[config.mk]
export PLATFORM = ihp-sg13g2
export DESIGN_NAME = backbone_j_gen_seq
export DESIGN_NICKNAME = d
export VERILOG_FILES = /design/src/rtl/backbone_j_gen_seq.sv
export SDC_FILE = /design/constraint.sdc
export NUM_CORES = 1
export LEC_CHECK = 0
export ABC_AREA = 1
export BUFFER_PORTS_ARGS = -buffer_cell sg13g2_buf_2
export CAP_MARGIN = 5
export CORE_UTILIZATION = 40
export DETAILED_ROUTE_END_ITERATION = 16
export PLACE_DENSITY = 0.68
export SKIP_CTS_REPAIR_TIMING = 1
export SLEW_MARGIN = 25
export SYNTH_ARGS = -nofsm -noshare
export SYNTH_HDL_FRONTEND = slang
export SYNTH_SLANG_ARGS = --single-unit
[constraint.sdc]
create_clock -name clk -period 4.5 [get_ports clk]
set_input_delay 0.675 -clock clk [delete_from_list [all_inputs] [get_ports clk]]
set_output_delay 0.675 -clock clk [all_outputs]
set_load 0.05 [all_outputs]
[src/rtl/backbone_j_gen_seq.sv]
// Per-index backbone term generator: floor(backbone * alpha[0][x_0] / alpha[j][x_j]) for j = START_J..J-1,
// using a registered multiplier, a radix-2 restoring divider and an AXI-Stream style tagged output.
module backbone_j_gen_seq #(
  parameter  int unsigned J       = 14,
  parameter  int unsigned A       = 2,
  parameter  int unsigned BB_W    = 32,
  parameter  int unsigned ALPHA_W = 8,
  parameter  int unsigned OUT_W   = 32,
  parameter  int unsigned START_J = 1,
  localparam int unsigned J_WIDTH = $clog2(J) + 1,
  localparam int unsigned A_WIDTH = $clog2(A) + 1,
  localparam int unsigned P_W     = BB_W + ALPHA_W
) (
  input  logic                       clk,
  input  logic                       rst_n,
  input  logic [BB_W-1:0]            backbone,
  input  logic                       backbone_tvalid,
  output logic                       backbone_tready,
  input  logic [J*A_WIDTH-1:0]       x_initial,
  input  logic                       x_initial_tvalid,
  input  logic [J*A*ALPHA_W-1:0]     alpha_u,
  input  logic                       alpha_u_tvalid,
  output logic [OUT_W-1:0]           backbone_J_tdata,
  output logic                       backbone_J_tvalid,
  input  logic                       backbone_J_tready,
  output logic [J_WIDTH-1:0]         backbone_J_tindex,
  output logic                       backbone_J_tlast,
  output logic [1:0]                 backbone_J_tuser,
  output logic                       busy
);

  localparam int unsigned X_W   = J * A_WIDTH;
  localparam int unsigned AL_W  = J * A * ALPHA_W;
  localparam int unsigned CNT_W = $clog2(P_W + 1);
  localparam int unsigned QX_W  = (P_W > OUT_W) ? P_W : OUT_W;

  typedef enum logic [2:0] {S_IDLE, S_FETCH, S_MUL, S_DIV, S_OUT} state_e;

  state_e             state_q, state_d;
  logic [X_W-1:0]     x_hold_q, x_hold_d, x_job_q, x_job_d;
  logic [AL_W-1:0]    alpha_hold_q, alpha_hold_d, alpha_job_q, alpha_job_d;
  logic [BB_W-1:0]    bb_q, bb_d;
  logic [J_WIDTH-1:0] j_q, j_d;
  logic [ALPHA_W-1:0] m_q, m_d, dvs_q, dvs_d, rem_q, rem_d;
  logic               err_q, err_d;
  logic [P_W-1:0]     dv_q, dv_d;
  logic [CNT_W-1:0]   cnt_q, cnt_d;
  logic               tvalid_q, tvalid_d, tlast_q, tlast_d, busy_q, busy_d, bb_tready_q, bb_tready_d;
  logic [OUT_W-1:0]   tdata_q, tdata_d;
  logic [J_WIDTH-1:0] tindex_q, tindex_d;
  logic [1:0]         tuser_q, tuser_d;

  logic [A_WIDTH-1:0] x0_c, xj_c;
  logic [ALPHA_W-1:0] m_sel_c, d_sel_c;
  logic               xj_bad_c;
  logic [ALPHA_W:0]   trial_c;
  logic               ge_c;
  logic [P_W-1:0]     quot_c;
  logic               sat_c;

  // Operand selection from the job snapshot; out-of-range selectors leave the operand at 0
  always_comb begin
    x0_c    = x_job_q[A_WIDTH-1:0];
    xj_c    = '0;
    m_sel_c = '0;
    d_sel_c = '0;
    for (int jj = 0; jj < int'(J); jj++) begin
      if (j_q == J_WIDTH'(jj)) xj_c = x_job_q[jj*A_WIDTH +: A_WIDTH];
    end
    for (int aa = 0; aa < int'(A); aa++) begin
      if (x0_c == A_WIDTH'(aa)) m_sel_c = alpha_job_q[aa*ALPHA_W +: ALPHA_W];
    end
    for (int jj = 0; jj < int'(J); jj++) begin
      for (int aa = 0; aa < int'(A); aa++) begin
        if (j_q == J_WIDTH'(jj) && xj_c == A_WIDTH'(aa))
          d_sel_c = alpha_job_q[(jj*A+aa)*ALPHA_W +: ALPHA_W];
      end
    end
    xj_bad_c = (xj_c >= A_WIDTH'(A));
  end

  // One restoring-division step; a zero divisor always subtracts, giving an all-ones quotient
  always_comb begin
    trial_c = {rem_q, dv_q[P_W-1]};
    ge_c    = (trial_c >= {1'b0, dvs_q});
    quot_c  = {dv_q[P_W-2:0], ge_c};
    sat_c   = (QX_W'(quot_c) > QX_W'({OUT_W{1'b1}}));
  end

  always_comb begin
    state_d      = state_q;
    x_hold_d     = x_initial_tvalid ? x_initial : x_hold_q;
    alpha_hold_d = alpha_u_tvalid ? alpha_u : alpha_hold_q;
    x_job_d      = x_job_q;
    alpha_job_d  = alpha_job_q;
    bb_d         = bb_q;
    j_d          = j_q;
    m_d          = m_q;
    dvs_d        = dvs_q;
    err_d        = err_q;
    dv_d         = dv_q;
    rem_d        = rem_q;
    cnt_d        = cnt_q;
    tvalid_d     = tvalid_q;
    tdata_d      = tdata_q;
    tindex_d     = tindex_q;
    tlast_d      = tlast_q;
    tuser_d      = tuser_q;

    case (state_q)
      S_IDLE: begin
        if (backbone_tvalid) begin
          bb_d        = backbone;
          x_job_d     = x_hold_d;
          alpha_job_d = alpha_hold_d;
          j_d         = J_WIDTH'(START_J);
          state_d     = S_FETCH;
        end
      end
      S_FETCH: begin
        m_d     = m_sel_c;
        dvs_d   = xj_bad_c ? '0 : d_sel_c;
        err_d   = xj_bad_c || (d_sel_c == '0);
        state_d = S_MUL;
      end
      S_MUL: begin
        dv_d    = P_W'(bb_q) * P_W'(m_q);
        rem_d   = '0;
        cnt_d   = '0;
        state_d = S_DIV;
      end
      S_DIV: begin
        dv_d  = quot_c;
        rem_d = ge_c ? ALPHA_W'(trial_c - {1'b0, dvs_q}) : ALPHA_W'(trial_c);
        cnt_d = cnt_q + CNT_W'(1);
        if (cnt_q == CNT_W'(P_W - 1)) begin
          tvalid_d = 1'b1;
          // An erroneous term is flagged only as an error, never additionally as saturated
          tdata_d  = (sat_c || err_q) ? {OUT_W{1'b1}} : OUT_W'(quot_c);
          tuser_d  = {sat_c & ~err_q, err_q};
          tindex_d = j_q;
          tlast_d  = (j_q == J_WIDTH'(J - 1));
          state_d  = S_OUT;
        end
      end
      S_OUT: begin
        if (backbone_J_tready) begin
          tvalid_d = 1'b0;
          if (tlast_q) begin
            state_d = S_IDLE;
          end else begin
            j_d     = j_q + J_WIDTH'(1);
            state_d = S_FETCH;
          end
        end
      end
      default: state_d = S_IDLE;
    endcase

    busy_d      = (state_d != S_IDLE);
    bb_tready_d = (state_d == S_IDLE);
  end

  always_ff @(posedge clk or negedge rst_n) begin
    if (!rst_n) begin
      state_q      <= S_IDLE;
      x_hold_q     <= '0;
      alpha_hold_q <= '0;
      x_job_q      <= '0;
      alpha_job_q  <= '0;
      bb_q         <= '0;
      j_q          <= '0;
      m_q          <= '0;
      dvs_q        <= '0;
      err_q        <= 1'b0;
      dv_q         <= '0;
      rem_q        <= '0;
      cnt_q        <= '0;
      tvalid_q     <= 1'b0;
      tdata_q      <= '0;
      tindex_q     <= '0;
      tlast_q      <= 1'b0;
      tuser_q      <= '0;
      busy_q       <= 1'b0;
      bb_tready_q  <= 1'b1;
    end else begin
      state_q      <= state_d;
      x_hold_q     <= x_hold_d;
      alpha_hold_q <= alpha_hold_d;
      x_job_q      <= x_job_d;
      alpha_job_q  <= alpha_job_d;
      bb_q         <= bb_d;
      j_q          <= j_d;
      m_q          <= m_d;
      dvs_q        <= dvs_d;
      err_q        <= err_d;
      dv_q         <= dv_d;
      rem_q        <= rem_d;
      cnt_q        <= cnt_d;
      tvalid_q     <= tvalid_d;
      tdata_q      <= tdata_d;
      tindex_q     <= tindex_d;
      tlast_q      <= tlast_d;
      tuser_q      <= tuser_d;
      busy_q       <= busy_d;
      bb_tready_q  <= bb_tready_d;
    end
  end

  assign backbone_tready   = bb_tready_q;
  assign backbone_J_tvalid = tvalid_q;
  assign backbone_J_tdata  = tdata_q;
  assign backbone_J_tindex = tindex_q;
  assign backbone_J_tlast  = tlast_q;
  assign backbone_J_tuser  = tuser_q;
  assign busy              = busy_q;

endmodule

==> results of run 1 <==
## cell type report
class                      count  area, µm²
fill                        9317      88100
sequential                   658      32200
multi-input combinational   2666      29500
timing repair buffer         634       5210
clock buffer                 114       5170
inverter                     393       2150
## kinds of logic (layout without fill, tap and decap cells)
family / Yosys count / in the layout
compound gates: 516 / 516
xor+xnor: 327 / 327
buf+inv: 588 / 1141
flops: 658 / 658
mux: 478 / 478
simple gates: 1345 / 1345
## sequential cells by signal, summed over array words and instances (netlist names)
name / cells
j_q: 5
alpha_hold_q: 224
bb_q: 32
x_job_q: 28
state_q: 3
err_q: 1
x_hold_q: 28
alpha_job_q: 224
backbone_J_tindex: 5
cnt_q: 6
m_q: 8
dv_q: 40
backbone_J_tuser: 2
busy: 1
backbone_tready: 1
dvs_q: 8
backbone_J_tdata: 32
backbone_J_tvalid: 1
rem_q: 8
backbone_J_tlast: 1
## worst paths after layout
path	start	to	slack, ps	cells past startpoint
worst max register to register	m_q[3]$_DFFE_PN0P_	dv_q[39]$_DFFE_PN0P_	610	44
worst min-delay path	backbone_J_tindex[1]$_DFFE_PN0P_	backbone_J_tindex[1]$_DFFE_PN0P_	290	2
worst min register to register	backbone_J_tindex[1]$_DFFE_PN0P_	backbone_J_tindex[1]$_DFFE_PN0P_	290	2
max in group asynchronous	rst_n	alpha_hold_q[158]$_DFF_PN0_	2540	7
min in group asynchronous	rst_n	alpha_hold_q[149]$_DFF_PN0_	790	2
worst max-delay path	m_q[3]$_DFFE_PN0P_	dv_q[39]$_DFFE_PN0P_	610	44
## Yosys cell counts (all sizes together)
cell,count
a221oi,8
xor2,154
nand3b,12
or2,16
dfrbpq,658
xnor2,173
and3,2
a21oi,171
nand2b,34
a21o,34
nor4,12
nand4,26
buf,195
nor2b,57
nor3,18
a22oi,120
o21ai,183
nor2,254
mux2,478
nand3,147
and4,2
or3,1
inv,393
nand2,745
and2,19
## power groups by stage
stage	clock network [W]	registers (W)	logic (W)
floorplan	0	0.0111	0.00860
global placement	0	0.0113	0.0102
detailed placement	0	0.0113	0.0104
CTS	0.00550	0.0113	0.0105
global route	0.00572	0.0114	0.0117
finish	0.00550	0.0113	0.0105
## stage by stage
step / power, W / setup slack, ps
4_1_cts: 0.0272 / 701
5_1_grt: 0.0288 / 115
3_5_place_dp: 0.0217 / 705
3_3_place_gp: 0.0215 / 795
6_report: 0.0273 / 611
2_1_floorplan: 0.0197 / 1190
## worst reg2reg max path, delay by kind of cell (launching register included)
family	cells	stage delay (ps)
buf+inv	2	280
xor+xnor	5	770
compound gates	2	230
simple gates	35	2130
flops	1	330
## routing by layer
layer / vias up / track usage, %
Metal2: 12800 / 22.2
Metal1: 14400 / -
Metal4: 14 / 0.445
Metal3: 738 / 15.7
Metal5: - / 0
==> impl_metrics.toml, run 1 <==
[floorplanning]
fp.dieH_um = 441
start_util_pct = 40.6
taps = 0
ioPinCount = 333
rows = 106
fp.dieArea_um2 = 194000
core-area_um2 = 162000
dieWidth_um = 441

[status]
violations = "fanout limit"
status = "finished, violations left"

[global_routing]
antenna_found_initial = 4
gr-usage-all-layers_pct = 9.44
grt_max_degree = 17
first_global_vias = 28700
grt_pass1_wl_um = 213000
grt.overflow.total = 0

[synthesis]
synth_xor_area_share_pct = 7.21
synth-seq-area-share_pct = 49.0
synth_nets = 4202
ys_warn_count = 1
synth_top_area_share_pct = 49.0
synth_compound_area_share_pct = 7.73
synthTopCellsByArea = "dfrbpq_1 (49%), mux2_1 (13%), nand2_1 (7.0%)"
syn_inst = 3912
netlist_area_um2 = 65800
yosysTopAreaCell = "dfrbpq_1"
ys_types = 36
synth-simple-area-share_pct = 16.7
avgSynthCellArea_um2 = 16.8
ys_seq_elements = 658
synthMuxAreaShare_pct = 13.2
synth_comb_area_leader = "simple AND/OR/NAND/NOR gates"

[clock_network]
clockBufferDepth = 3
h-tree-depth = 4
root_buffer = "buf_16"
clk_latency_ps = 360
clk_pin_slew_ps = 30
cts_tree = "done"
cts_sinks = 658
cts_buffers = 100

[detailed_routing]
vias = 28000
wl_metal3_um = 66500
drt_iter0_markers = 1538
drc_errors = 0
wl_metal2_um = 71300
wl_metal4_um = 6720
drt-total-wl_um = 145000
dr.pass1.iters = 5
antenna_left = 0
wire_per_inst_um = 32.4
highest_layer = "Metal5"
via_per_inst = 6.27

[sta]
finalSetupTns_ps = 0
hold_viol = 0
period_needed_ps = 3890
tightest_slew_ps = 709
fmax_mhz = 257
finalMaxSlewViolations = 0
setup_viol = 0
fanout_violations = 1
skew_ps = 34.7
min_period_over_period_pct = 86.4
slew_headroom_pct = 71.7
hold_slack_ps = 288
rsz0062_at_grt = "no"

[setup_path]
crit_top_cell = "nand2_2"
crit_buf_inv = 2
slowest_stage = "dfrbpq_1"
setup.worst_path.class = "reg2reg"
startpoint_type = "flop"
critical_path_arrival_ps = 4100
cp-end-kind = "flop"
worst_ep_required_time_ps = 4710
critical_path.top_delay_family = "simple AND/OR/NAND/NOR gates"
critPathMaxStageDelay_ps = 330
crit_path_max_fanout = 8

[placed_design]
dp_cells = 4351
place_hpwl_um = 118000
gp_congestion = 0.556
postPlaceCellArea_um2 = 69100
portBuffers = 332

[final_layout]
final_common_cell = "dfrbpq_1"
design_area_um2 = 74200
fin_cells = 4465
synthToLayoutAreaGrowth_pct = 12.8
fin_util_pct = 45.7
final_layout_size_suffix_gt1_share_pct = 12.9
final_nets = 4743
insertedDiodeCount = 0
most-common-layout-cells = "dfrbpq_1 (658), nand2_1 (638), mux2_1 (478)"

[power]
swShare_pct = 31.6
powerDensity_nw_per_um2 = 367
ir_drop_v = 0.0204
p_clk_share_pct = 20.2
p_leak_nw = 6000
power.share.sequential_pct = 41.3
p_comb_share_pct = 38.5
p_int_w = 0.0186
p_sw_w = 0.00861

[flow_run]
cap_violations = 0

[hold_path]
hp-class = "reg2reg"
No activity file was read; power rests on OpenSTA's default activity.
==> run 2: changes to the inputs <==
==> constraint.sdc (replaced) <==
create_clock -name clk -period 4.65 [get_ports clk]
set_input_delay 0.6975 -clock clk [delete_from_list [all_inputs] [get_ports clk]]
set_output_delay 0.6975 -clock clk [all_outputs]
set_load 0.05 [all_outputs]
==> impl_metrics.toml, run 2 (synthesized netlist as in run 1, its figures left out) <==
[status]
status = "finished, violations left"
violations = "fanout limit"

[floorplanning]
dieWidth_um = 441
ioPinCount = 333
start_util_pct = 40.6
fp.dieH_um = 441
fp.dieArea_um2 = 194000
core-area_um2 = 162000
taps = 0
rows = 106

[clock_network]
clockBufferDepth = 3
cts_tree = "done"
clk_pin_slew_ps = 30
cts_buffers = 100
root_buffer = "buf_16"
h-tree-depth = 4
clk_latency_ps = 360
cts_sinks = 658

[sta]
rsz0062_at_grt = "no"
slew_headroom_pct = 73.4
period_needed_ps = 3900
finalMaxSlewViolations = 0
hold_slack_ps = 293
tightest_slew_ps = 667
fanout_violations = 1
fmax_mhz = 256
skew_ps = 29.4
finalSetupTns_ps = 0
setup_viol = 0
hold_viol = 0
min_period_over_period_pct = 83.9
worst_slack_ps = 751

[setup_path]
setup.worst_path.class = "reg2reg"
crit_top_cell = "nand2_2"
slowest_stage = "dfrbpq_1"
crit_path_max_fanout = 8
critical_path_arrival_ps = 4110
r2r_end = "dv_q[39]$_DFFE_PN0P_"
regToRegStartpoint = "m_q[3]$_DFFE_PN0P_"
r2r_slack_ps = 750
worst_ep_required_time_ps = 4860
critPathMaxStageDelay_ps = 250
cp-end-kind = "flop"
startpoint_type = "flop"
reg2regPathDepth = 45

[power]
fin_total_pwr_w = 0.0264
power.share.sequential_pct = 41.3
p_sw_w = 0.00833
p_leak_nw = 6010
p_int_w = 0.0180
p_clk_share_pct = 20.2
p_comb_share_pct = 38.5
ir_drop_v = 0.0160
powerDensity_nw_per_um2 = 355
swShare_pct = 31.6

[hold_path]
hold_path_depth = 2
hp-class = "reg2reg"
hold_start = "backbone_J_tdata[29]$_DFFE_PN0P_"
worstHoldEndpoint = "backbone_J_tdata[29]$_DFFE_PN0P_"

[detailed_routing]
drt-total-wl_um = 145000
wire_per_inst_um = 32.5
drt_iter0_markers = 1679
wl_metal3_um = 66900
wl_metal4_um = 6160
vias = 27900
via_per_inst = 6.25
wl_metal2_um = 71900
dr.pass1.iters = 5
drc_errors = 0
antenna_left = 0

[global_routing]
grt_pass1_wl_um = 214000
grt.overflow.total = 0
grt_max_degree = 17
first_global_vias = 28700
antenna_found_initial = 3
gr-usage-all-layers_pct = 9.49

[final_layout]
final_common_cell = "dfrbpq_1"
most-common-layout-cells = "dfrbpq_1 (658), nand2_1 (638), mux2_1 (478)"
fillers = 9339
final_layout_size_suffix_gt1_share_pct = 13.0
synthToLayoutAreaGrowth_pct = 12.8
reg_top3 = "alpha_hold_q: 224 flops, alpha_job_q: 224 flops, dv_q: 40 flops"
final_nets = 4742
regArea_um2 = 32200
fin_cells = 4465
multi_input_area_um2 = 29500
insertedDiodeCount = 0

[placed_design]
dp_cells = 4350
portBuffers = 332
place_hpwl_um = 119000
pre_cts_slack_ps = 815
gp_congestion = 0.559

[flow_run]
cap_violations = 0
-- run 2: worst max path at each step --
| stage | start | endpoint | slack (ps) | depth (start not counted) |
|---|---|---|---|---|
| floorplan | bb_q[1]$_DFFE_PN0P_ | dv_q[39]$_DFFE_PN0P_ | 1340 | 47 |
| global placement | m_q[3]$_DFFE_PN0P_ | dv_q[39]$_DFFE_PN0P_ | 860 | 45 |
| global route | bb_q[1]$_DFFE_PN0P_ | dv_q[38]$_DFFE_PN0P_ | 250 | 44 |
| CTS | m_q[3]$_DFFE_PN0P_ | dv_q[39]$_DFFE_PN0P_ | 810 | 45 |
| finish | m_q[3]$_DFFE_PN0P_ | dv_q[39]$_DFFE_PN0P_ | 750 | 45 |
| detailed placement | m_q[3]$_DFFE_PN0P_ | dv_q[39]$_DFFE_PN0P_ | 810 | 45 |
-- run 2: worst max-delay path, delay by kind of cell, from the launching register on --
| kind | cells | cell delay, ps |
|---|---|---|
| compound gates | 2 | 220 |
| simple gates | 35 | 2120 |
| flops | 1 | 250 |
| buf+inv | 3 | 440 |
| xor+xnor | 5 | 760 |
-- run 2: metrics by stage --
| stage | utilization [%] | area (µm²) |
|---|---|---|
| floorplan | - | 65800 |
| global placement | 42.6 | 69100 |
| detailed placement | 42.6 | 69100 |
| CTS | 45.7 | 74200 |
| global route | 45.7 | 74200 |
| finish | 45.7 | 74200 |
-- run 2: final cells by class --
cell class / count / share of cell area, %
Timing Repair Buffer: 633 / 7.01
Sequential cell: 658 / 43.4
Clock buffer: 114 / 6.96
Inverter: 393 / 2.90
Clock inverter: 1 / 0.00733
Multi-Input combinational cell: 2666 / 39.7
-- run 2: power by group through the flow --
stage                     clock network, W  registers (W)  logic [W]
after floorplan                          0         0.0107    0.00832
after global placement                   0         0.0109    0.00989
after detailed placement                 0         0.0109     0.0101
after CTS                          0.00534         0.0109     0.0101
after global routing               0.00553         0.0110     0.0113
final                              0.00533         0.0109     0.0102
-- run 2: layer usage --
metal | track usage, % | share of wire (%) | up-vias
Metal5 | 0 | 0.063 | -
Metal4 | 0.452 | 4.2 | 18
Metal3 | 15.8 | 46 | 674
Metal2 | 22.3 | 50 | 12800
Metal1 | - | - | 14400
